File: src/rtl/vector_sum.sv
// Pipelined unsigned adder tree: reduces DIM packed W_u-bit elements to one
// full-precision sum, one register stage per tree level, one vector per cycle.
module vector_sum #(
    parameter int DIM = 2,
    parameter int W_u = 8
) (
    input  logic                          Clock,
    input  logic                          Reset,
    input  logic [DIM*W_u-1:0]            u,
    output logic [W_u+$clog2(DIM)-1:0]    sum,
    output logic                          readEn
);

    localparam int LVL  = $clog2(DIM);
    localparam int LAT  = (LVL < 1) ? 1 : LVL;
    localparam int W_S  = W_u + LVL;
    localparam int NPAD = 1 << LVL;

    // Bit offset of tree level k (1..LVL) inside the flattened tree register;
    // level m holds NPAD>>m entries of W_u+m bits each.
    function automatic int lvlOffset(input int k);
        int acc;
        acc = 0;
        for (int m = 1; m < k; m++) begin
            acc += (NPAD >> m) * (W_u + m);
        end
        return acc;
    endfunction

    logic [LAT-1:0] r_fill;

    always_ff @(posedge Clock or posedge Reset) begin
        if (Reset) begin
            r_fill <= '0;
        end else begin
            r_fill <= (r_fill << 1) | LAT'(1);
        end
    end

    assign readEn = r_fill[LAT-1];

    generate
        if (LVL == 0) begin : g_flat
            logic [W_S-1:0] r_sum;

            always_ff @(posedge Clock or posedge Reset) begin
                if (Reset) begin
                    r_sum <= '0;
                end else begin
                    r_sum <= u;
                end
            end

            assign sum = r_sum;
        end else begin : g_tree
            localparam int TREE_W = lvlOffset(LVL + 1);

            logic [NPAD*W_u-1:0] w_pad;
            logic [TREE_W-1:0]   w_next;
            logic [TREE_W-1:0]   r_tree;

            // Missing elements of a non-power-of-two vector are constant zeros.
            assign w_pad = (NPAD*W_u)'(u);

            for (genvar k = 0; k < LVL; k++) begin : g_lvl
                localparam int WI      = W_u + k;
                localparam int WO      = WI + 1;
                localparam int N       = NPAD >> (k + 1);
                localparam int IN_OFF  = lvlOffset(k);
                localparam int OUT_OFF = lvlOffset(k + 1);

                for (genvar j = 0; j < N; j++) begin : g_node
                    logic [WI-1:0] w_a;
                    logic [WI-1:0] w_b;

                    if (k == 0) begin : g_src_in
                        assign w_a = w_pad[(2*j)*WI +: WI];
                        assign w_b = w_pad[(2*j+1)*WI +: WI];
                    end else begin : g_src_tree
                        assign w_a = r_tree[IN_OFF + (2*j)*WI +: WI];
                        assign w_b = r_tree[IN_OFF + (2*j+1)*WI +: WI];
                    end

                    assign w_next[OUT_OFF + j*WO +: WO] = WO'(w_a) + WO'(w_b);
                end
            end

            always_ff @(posedge Clock or posedge Reset) begin
                if (Reset) begin
                    r_tree <= '0;
                end else begin
                    r_tree <= w_next;
                end
            end

            assign sum = r_tree[lvlOffset(LVL) +: W_S];
        end
    endgenerate

endmodule

File: config.mk
export PLATFORM = ihp-sg13g2
export DESIGN_NAME = vector_sum
export DESIGN_NICKNAME = d
export VERILOG_FILES = /design/src/rtl/vector_sum.sv
export SDC_FILE = /design/constraint.sdc
export NUM_CORES = 1
export LEC_CHECK = 0
export BUFFER_PORTS_ARGS = -buffer_cell sg13g2_buf_1
export CORE_AREA = 20 20 83 86
export CTS_BUF_LIST = sg13g2_buf_4
export CTS_CLUSTER_DIAMETER = 40
export CTS_CLUSTER_SIZE = 6
export DETAILED_ROUTE_END_ITERATION = 10
export DIE_AREA = 0 0 103 106
export GPL_ROUTABILITY_DRIVEN = 0
export PLACE_DENSITY_LB_ADDON = 0.2
export SYNTH_ARGS = -nofsm -noshare
export SYNTH_HDL_FRONTEND = slang
export SYNTH_SLANG_ARGS = --single-unit
File: constraint.sdc
create_clock -name Clock -period 0.8 [get_ports Clock]
set_input_delay 0.04 -clock Clock [delete_from_list [all_inputs] [get_ports Clock]]
set_output_delay 0.04 -clock Clock [all_outputs]
set_load 0.02 [all_outputs]
* After elaboration in Yosys (flattened, before gate mapping)
Index checks and enable logic that the tools add are counted.
W data, S select, Z words.
** Operators by class
- Equality and inequality tests :: 0
- Add/sub/neg operators :: 1
- Bitwise operators :: 0
- Multiplexer cells :: 0
- Reductions and logical operators :: 0
- Shift operators :: 0
- Div/mod/pow operators :: 0
- Order comparisons :: 0
- $mul :: 0
** Operators by type and width (count)
- $add A8 B8 Y9 :: 1
** Word-level totals
- Bits of input ports :: 18
- Memories kept :: 0
- Output and inout bits :: 10
- Flip-flop bits (word level) :: 10
- Logic and storage cells :: 3
- RAM bits :: 0
- ROM bits :: 0
- Latch bits :: 0

* Logic depth before layout (Yosys ltp)
Gate-level depths: netlist (run 1).
- Word-level depth :: 1
- Gate-level depth with buffers :: 6

* Worst setup path before layout (run 1)
No wires, ideal clock.
- Kind :: input -> register
- Start :: input u[9]
- End :: register g_tree.r_tree[6] (netlist: sum[6])
- Arrival :: 0.705 ns
- Path slack :: -0.027 ns
- Data required time :: 0.677 ns
- Stages :: 6
- Path through :: a22oi_1 -> nor3_2 -> o21ai_1 -> and2_2 -> a21oi_2 -> xnor2_1
** On the way
- Word-level cells in the longest chain between the ends :: 1
** RTL lines
- from (decl) :: RTL line 9 : input logic [DIM*W_u-1:0] u,
- $add A8 B8 Y9 :: RTL line 84 : assign w_next[OUT_OFF + j*WO +: WO] = WO'(w_a) + WO'(w_b);
- net g_tree.w_next[6] :: RTL line 59 : logic [TREE_W-1:0] w_next;
- to (signal assigned) :: RTL line 92 : r_tree <= w_next;
- to (decl) :: RTL line 60 : logic [TREE_W-1:0] r_tree;
The timed path passes the listed nets, and every way through them passes these cells.

* Worst setup path in the final report (run 1)
- Start :: input u[9]
- End :: register g_tree.r_tree[5] (netlist: sum[5])
Same word-level chain as after synthesis.

==> results.ini, run 1 <==
[pwr]
powerDensity_nw_per_um2=788
power_mw=1.34
p_leak_nw=137
ir_drop_uv=5290

[global_route]
metal4_usage_pct=0
gr-usage-metal2_pct=9.47
overflow=0
grt_pass1_wl_um=3950
antenna_found_initial=0
grt_util_all_layers_pct=3.28
first_global_vias=706
grt_max_degree=8
grt.metal3_usage_pct=4.41
top_usage_layer=Metal2

[cells_and_area]
area_growth_pct=44.6
finalInstanceArea_um2=1710
final_util_pct=45.2
drive_gt1_share_pct=10.4
fin_nets=155
antenna_cells=0
fillerInstances=244

[critical_path]
startpoint_type=input port
worstPathMaxFanout=5
cp-startpoint=u[9]
crit_end=sum[5]
cp-end-kind=flop
worstSetupPathType=in2reg
crit_arrival_ns=0.83
required_ns=0.83

[synthesis]
synth_flop_cell=dfrbpq_1
synth.avg_cell_area_um2=15.3
yosysTopAreaCell=dfrbpq_1
synth_cells=77
synthTopCellsByArea=dfrbpq_1 42%, xnor2_1 12%, nand3_1 6.2%
yosysUniqueCellTypes=20
synth_seq_cells=10
ys_warn_count=1
ys_top_cells_by_count=10 x dfrbpq_1, 10 x xnor2_1, 8 x nand3_1, 8 x nor2_1, 6 x o21ai_1
synth_area_um2=1180
yosysSeqAreaShare_pct=41.5
syn_nets=95
synth_top_area_share_pct=41.5

[floorplan]
dieArea_um2=10900
pin_count=28
die_w_um=103
design.core.area_um2=3770
rows=16
taps=0
initial_core_util_pct=31.2
die_h_um=106

[timing]
whs_ns=0.103
fin_crit_sh_pct=99.7
setup-tns-final_ns=0
final.min_clock_period_ns=0.797
fmax_ghz=1.25
slew_violations=0
finalSetupViolCount=0
hold_viol=0
slew_headroom_pct=91.6
worst_pin_slew_ns=0.211
rsz0062_at_grt=true
drv_fanout=0

[placed_design]
dp_hpwl_um=2070
portBuffers=27
dpl_cell_area_um2=1560

[cts]
clkSinkCount=10
clkTransAtPathRegs_ns=0.04
htreeDepth=1
cts_tree=built
cts_buffer_depth=2
cts_root_buf=buf_4
postCtsHoldBufs=0
numCtsBuffers=3

[run_status]
status=completed

[route]
post-route-drc-count=0
drt_first_pass_iters=4
wirelength_um=2390
first_iter_violations=30
via_per_inst=4.99
wire_per_inst_um=17.7
vias=673
ant_nets=0

[flow_run]
max_cap_violations=0

[hold_path]
hp-class=in2reg

[cell usage in the layout, fill, tap and decap left out]
cell type  synthesis  final
dfrbpq_1          10     10
o21ai_1            6      6
a22oi_1            3      3
nand2_1            3      2
nand2_2            0      1
xor2_1             5      5
a21o_1             1      1
nand3_1            8      8
xnor2_1           10     10
and2_1             3      3
and2_2             1      1
tiehi              1      1
buf_8              0      2
buf_2              0      2
buf_1              0     50
buf_16             0      1
nor3_2             2      2
a21oi_1            5      4
inv_1              3      3
or2_1              3      3
nand2b_1           1      1
a21oi_2            1      2
nor2_1             8      8
buf_4              0      3
nand4_1            1      1
nor3_1             2      2
[worst min path at each step]
stage / start / to / cells past startpoint
final: u[0] / sum[0] / 3
after global routing: u[8] / sum[0] / 3
after CTS: u[8] / sum[0] / 3
after detailed placement: u[8] / sum[0] / 3
after global placement: u[8] / sum[0] / 3
after floorplan: u[8] / sum[0] / 1
[per-stage QoR]
stage / setup slack, ns / cells
after floorplan: -0.0191 / 77
after global placement: -0.168 / 129
after detailed placement: -0.187 / 129
after CTS: 0.00105 / 134
after global routing: -0.119 / 135
final: 0.00262 / 135
[layout make-up]
type                    count  area [um^2]  area share (%)
tie cells                   1         7.26           0.426
repair buffers             55          474            27.8
multi-input cells          63          675            39.6
flip-flops and latches     10          490            28.7
clock buffers               3         43.5            2.55
inverters                   3         16.3           0.957
[cells by family (layout without fill, tap and decap cells)]
kind of cell | after synthesis | count (layout) | share of synthesized area (%)
xor+xnor | 15 | 15 | 18.5
other cells | 1 | 1 | 0.615
buf+inv | 3 | 61 | 1.38
flops | 10 | 10 | 41.5
compound gates | 16 | 16 | 13.5
simple gates | 32 | 32 | 24.5
[timing repair]
action,4_1_cts,5_1_grt
setup buffers,2,1
endpoints found under the setup margin,1,5
pin swaps,3,5
gates resized for setup,4,6
endpoints found under the hold margin,0,0
[layer usage]
metal | routed length (um) | part of all wire (%)
Metal2 | 1420 | 59
Metal3 | 951 | 40
Metal4 | 21 | 0.88
Metal5 | 0 | 0
[flip-flops by register name (all words and copies together) (netlist names)]
name,cells
readEn,1
sum,9
[worst max-delay path: stages]
cell and delay, ns:
buf_16 0.06, a22oi_1 0.12, nor3_2 0.08, o21ai_1 0.20, a21oi_1 0.11, o21ai_1 0.12
xnor2_1 0.11
[power breakdown]
| part | switching [mW] | internal, mW |
|---|---|---|
| clock | 0.0982 | 0.137 |
| sequential | 0.00943 | 0.764 |
| combinational | 0.183 | 0.151 |
Power figures use the tool's default switching activity.
==> run 2, diff against run 1 <==
Settings changed: CORE_AREA 20 20 83 86 to 30 30 93 96, DIE_AREA 0 0 103 106 to 0 0 123 126, GPL_ROUTABILITY_DRIVEN 0 to not set, PLACE_DENSITY_LB_ADDON 0.2 to 0.05.
==> run 2 against run 1 <==
Against the previous run: the run now ends with negative setup slack unresolved; worst setup slack got worse by 0.011 ns; clock power about the same; sequential cell count did not move; global-route usage down 0.81 points; fmax down 1.3%; sequential share of layout area decreased by 0.66 points; critical path depth unchanged; wire length increased by 15%; largest power group unchanged; highest routed layer is now Metal3.
==> results.ini, run 2 (synthesized netlist as in run 1, its figures left out) <==
[pwr]
powerDensity_nw_per_um2=776  ; -1.6%
p_leak_nw=150  ; +9.4%
ir_drop_uv=1130  ; -79%
power_mw=1.35  ; +0.74%

[run_status]
violations=negative setup slack
status=finished, violations left

[critical_path]
critPathBufInv=1  ; unchanged
critPathMaxStageDelay_ns=0.20  ; about the same
startpoint_type=input port
crit_chain=buf_1 > and2_1 > or2_1 > o21ai_1 > a21oi_1 > o21ai_1 > xnor2_1
crit_top_cell=o21ai_1
cp-end-kind=flop
worstSetupPathType=in2reg
crit_family=compound AO/OA/AOI/OAI gates
crit_arrival_ns=0.84  ; about the same
cp_slowest_cell=o21ai_1
required_ns=0.83  ; about the same
worstPathMaxFanout=5  ; unchanged

[cts]
postCtsHoldBufs=0  ; unchanged
numCtsBuffers=3  ; unchanged
clkTransAtPathRegs_ns=0.04  ; about the same
cts_tree=built
htreeDepth=1  ; unchanged
cts_root_buf=buf_4
clkSinkCount=10  ; unchanged
cts_buffer_depth=2  ; unchanged

[global_route]
antenna_found_initial=0  ; unchanged
grt_pass1_wl_um=4260  ; +7.8%
first_global_vias=672  ; -4.8%
grt.metal3_usage_pct=3.38  ; -1.0 points
overflow=0  ; unchanged
gr-usage-metal2_pct=6.96  ; -2.5 points
top_usage_layer=Metal2
grt_max_degree=9  ; +1
grt_util_all_layers_pct=2.47  ; -0.81 points
metal4_usage_pct=0  ; unchanged

[placed_design]
gp_congestion=0.496
dp_hpwl_um=2340  ; +13%
placedCellCount=128  ; -0.78%
portBuffers=27  ; unchanged
place_ws_ns=-0.206  ; -0.0195 ns

[floorplan]
taps=0  ; unchanged
pin_count=28  ; unchanged
initial_core_util_pct=29.4  ; -1.8 points
design.core.area_um2=4010  ; +6.2%
die_w_um=123  ; +19%
rows=17  ; +1
die_h_um=126  ; +19%
dieArea_um2=15500  ; +42%

[route]
ant_nets=0  ; unchanged
via_per_inst=4.82  ; -3.3%
wirelength_um=2760  ; +15%
vias=665  ; -1.2%
wire_per_inst_um=20.0  ; +13%
post-route-drc-count=0  ; unchanged
first_iter_violations=24  ; -20%
drt_first_pass_iters=4  ; unchanged

[cells_and_area]
area_growth_pct=48.0
multiInputGateArea_um2=670  ; -0.81%
final_util_pct=43.5  ; -1.7 points
antenna_cells=0  ; unchanged
largest_register_ffs=9  ; unchanged
fillerInstances=261  ; +7.0%
final_cells=138  ; +2.2%
drive_gt1_share_pct=10.1  ; -0.23 points
final_common_cell=buf_1
final_cell_mix=52 x buf_1, 10 x xnor2_1, 10 x dfrbpq_1
fin_nets=158  ; +1.9%
ff_latch_area_um2=490  ; unchanged

[timing]
rsz0062_at_grt=true
slew_headroom_pct=90.7  ; -0.86 points
final.min_clock_period_ns=0.808  ; +0.0108 ns
worst_slack_ns=-0.00817  ; -0.0108 ns
finalSetupViolCount=1  ; +1
fmax_ghz=1.24  ; -1.3%
fin_crit_sh_pct=101  ; +1.3 points
drv_fanout=0  ; unchanged
slew_violations=0  ; unchanged
worst_pin_slew_ns=0.233  ; +0.0216 ns
hold_viol=0  ; unchanged

[flow_run]
max_cap_violations=0  ; unchanged

[hold_path]
hold_end=sum[0]
hold_path_depth=3  ; unchanged
hp-class=in2reg
min-delay-start=u[0]

==> run 2: final cells by class <==
class                           count  share of cell area [%]
Inverter                            3                   0.936
Sequential cell                    10                    28.1
Clock buffer                        3                    2.49
Multi-Input combinational cell     63                    38.4
Tie cell                            1                   0.416
Timing Repair Buffer               58                    29.7
==> run 2: worst max-delay path by stage <==
stage	startpoint	to	slack, ns	depth (start not counted)
detailed placement	u[9]	sum[5]	-0.21	7
global placement	u[9]	sum[5]	-0.19	7
finish	u[10]	sum[5]	-0.008	7
global route	u[9]	sum[5]	-0.09	7
floorplan	u[10]	sum[6]	-0.02	6
CTS	u[1]	sum[5]	-0.03	7
==> run 2: what timing repair did <==
action,in CTS,in global routing
setup endpoints to repair,4,5
endpoints found under the hold margin,0,0
pin swaps,9,14
resized for setup,8,3
setup buffers,6,1
==> run 2: per-layer routing <==
metal   part of all wire (%)  wire, um
Metal3                    37      1030
Metal5                     0         0
Metal2                    62      1720
Metal4                     0         0
==> run 2: stage by stage <==
step                setup TNS, ns  hold WS [ns]  instance area, um^2
floorplan                 -0.0480         0.113                 1180
global placement           -0.745         0.270                 1550
detailed placement         -0.916         0.273                 1550
CTS                       -0.0287        0.0903                 1710
global route               -0.328        0.0993                 1750
finish                   -0.00817        0.0955                 1750
==> run 2: power by group <==
part	internal, mW	switching, mW	total [mW]
Clock	0.137	0.0972	0.235
Sequential	0.764	0.00808	0.772
Combinational	0.159	0.188	0.347
Total	1.06	0.293	1.35
==> run 3, diff against run 2 <==
Settings changed: ABC_AREA set to 1.
==> run 3 against run 2 <==
Against the previous run: the run now ends clean; design area fell by 22%; fmax rose by 5.9%; sequential share of layout area rose by 7.7 points; clock power barely moved; power fell by 5.9%; count of clock-buffer cells in the layout did not move; critical path depth rose by 8; combinational power fell by 23%; die area did not move; utilization fell by 9.4 points; hold slack got worse by 0.027 ns; non-clock buffer count fell by 14.
==> results.ini, run 3 <==
[floorplan]
taps=0  ; unchanged
initial_core_util_pct=23.2  ; -6.2 points
die_h_um=126  ; unchanged
rows=17  ; unchanged
die_w_um=123  ; unchanged
design.core.area_um2=4010  ; unchanged
pin_count=28  ; unchanged
dieArea_um2=15500  ; unchanged

[global_route]
grt_pass1_wl_um=2890  ; -32%
grt_max_degree=8  ; -1
first_global_vias=453  ; -33%
antenna_found_initial=0  ; unchanged
grt_util_all_layers_pct=1.86  ; -0.61 points
overflow=0  ; unchanged

[placed_design]
dp_hpwl_um=1750  ; -25%
dpl_cell_area_um2=1240  ; -20%
place_ws_ns=-0.179  ; +0.0272 ns
portBuffers=27  ; unchanged
placedCellCount=94  ; -27%
gp_congestion=0.496  ; about the same

[critical_path]
worstSetupPathType=in2reg
startpoint_type=input port
worstPathMaxFanout=2  ; -3
cp-end-kind=flop
crit_arrival_ns=0.82  ; -0.02 ns
required_ns=0.85  ; +0.02 ns

[synthesis]
ys_top_cells_by_count=12 x nand2_1, 12 x xor2_1, 10 x dfrbpq_1, 10 x nand2_2, 2 x inv_1
synth_flop_cell=dfrbpq_1
synth_top_area_share_pct=52.6  ; +11 points
synthTopCellsByArea=dfrbpq_1 53%, xor2_1 19%, nand2_2 12%
ys_warn_count=1  ; unchanged
yosysUniqueCellTypes=11  ; -45%
yosysSeqAreaShare_pct=52.6  ; +11 points
synth_cells=52  ; -32%
yosysTopAreaCell=dfrbpq_1
synth_area_um2=931  ; -21%
synth_seq_cells=10  ; unchanged
synth.avg_cell_area_um2=17.9  ; +17%
syn_nets=70  ; -26%

[route]
top_layer=Metal4
dr_wl_metal4_um=5  ; +5 um
first_iter_violations=9  ; -63%
wirelength_um=1990  ; -28%
post-route-drc-count=0  ; unchanged
via_per_inst=4.16  ; -14%
wl_metal2_um=1140  ; -34%
wire_per_inst_um=20.1  ; +0.73%
ant_nets=0  ; unchanged
dr_wl_metal3_um=843  ; -18%
vias=412  ; -38%
drt_first_pass_iters=2  ; -2

[cts]
cts_root_buf=buf_4
htreeDepth=1  ; unchanged
cts_buffer_depth=2  ; unchanged
clkTransAtPathRegs_ns=0.04  ; about the same
numCtsBuffers=3  ; unchanged
clkSinkCount=10  ; unchanged
cts_tree=built

[cells_and_area]
multiInputGateArea_um2=437  ; -35%
antenna_cells=0  ; unchanged
final_cells=99  ; -28%
final_common_cell=buf_1
fillerInstances=288  ; +10%
ff_latch_area_um2=490  ; unchanged
area_growth_pct=47.0
largest_register_ffs=9  ; unchanged
fin_nets=119  ; -25%
finalInstanceArea_um2=1370  ; -22%
final_cell_mix=39 x buf_1, 14 x nand2_2, 12 x xor2_1
drive_gt1_share_pct=23.2  ; +13 points

[timing]
hold_viol=0  ; unchanged
finalSetupViolCount=0  ; -1
slew_violations=0  ; unchanged
fmax_ghz=1.31  ; +5.9%
rsz0062_at_grt=true
worst_slack_ns=0.0369  ; +0.0451 ns
drv_fanout=0  ; unchanged
final.min_clock_period_ns=0.763  ; -0.0451 ns
fin_crit_sh_pct=95.4  ; -5.6 points
worst_pin_slew_ns=0.180  ; -0.0527 ns
slew_headroom_pct=92.8  ; +2.1 points

[pwr]
comb_power_share_pct=21.0  ; -4.6 points
p_int_mw=1.02  ; -4.1%
powerDensity_nw_per_um2=931  ; +20%
switching_power_uw=256  ; -13%
ir_drop_uv=7980  ; +600%
clkPwrFrac_pct=18.6  ; +1.3 points
p_leak_nw=168  ; +12%
swShare_pct=20.1  ; -1.5 points
power_mw=1.27  ; -5.9%
seqPwrFrac_pct=60.4  ; +3.3 points

[flow_run]
max_cap_violations=0  ; unchanged

[run_status]
status=completed

[hold_path]
hp-class=in2reg

[run 3: cell count changes in the layout (fill, tap and decap cells not counted), sizes merged, moves of 3 or more]
cell	previous run	this run
nand2	3	22
buf	61	47
xnor2	10	1
nand3	8	1
nor2	8	1
xor2	5	12
a21oi	6	0
o21ai	6	1
and2	4	0
nor3	4	0
a22oi	3	0
or2	3	0
[run 3: worst max-delay path: stages]
cell and delay, ns:
buf_2 0.06, nor2_2 0.04, o21ai_1 0.11, nand2_1 0.08, nand2_2 0.05, nand2_2 0.04, nand2_2 0.04, nand2_2 0.05
nand2_2 0.04, nand2_2 0.04, nand2_2 0.05, nand2_2 0.06, nand2_2 0.05, nand2_2 0.05, nand2_2 0.03
[run 3: layout make-up]
cell class	instances	share of cell area, %
sequential	10	35.8
multi-input combinational	39	32.0
timing repair buffer	44	27.7
clock buffer	3	3.18
inverter	2	0.796
tie	1	0.531
[run 3: worst paths after layout]
path | end | slack (ns) | start | cells past startpoint
max | sum[8] | 0.04 | u[1] | 15
min | sum[8] | 0.07 | u[15] | 3
max in group asynchronous | sum[0] | 0.44 | Reset | 3
min in group asynchronous | sum[8] | 0.22 | Reset | 2
[run 3: what timing repair did]
| item | CTS | global route |
|---|---|---|
| hold buffers | 0 | 0 |
| pin swaps | 3 | 3 |
| endpoints found under the setup margin | 2 | 2 |
| setup buffers | 2 | 0 |
| gates resized for setup | 2 | 9 |
[run 3: cells by family after synthesis]
logic type      after synthesis  synth area share, %
flops                        10                 52.6
simple gates                 25                 24.2
xor+xnor                     13                 20.3
compound gates                1                0.975
other cells                   1                0.780
buf+inv                       2                 1.17
[run 3: stage by stage]
stage / util (%) / hold slack, ns / setup TNS (ns)
CTS: 32.4 / 0.0601 / 0
floorplan: - / 0.113 / -0.113
global route: 34.1 / 0.0736 / -0.0843
detailed placement: 30.9 / 0.239 / -0.526
global placement: 30.9 / 0.239 / -0.515
finish: 34.1 / 0.0684 / 0
[run 3: power groups by stage]
stage          Sequential, mW  Combinational (mW)  Clock (mW)
2_1_floorplan           0.824              0.0946           0
3_3_place_gp            0.777               0.256           0
3_5_place_dp            0.776               0.255           0
4_1_cts                 0.769               0.259       0.251
5_1_grt                 0.772               0.298       0.268
6_report                0.769               0.267       0.237
[run 3: per-layer routing]
layer / global-route usage [%] / vias up
Metal2: 4.48 / 151
Metal4: 0 / 0
Metal1: - / 259
Metal3: 3.11 / 2
Metal5: 0 / -
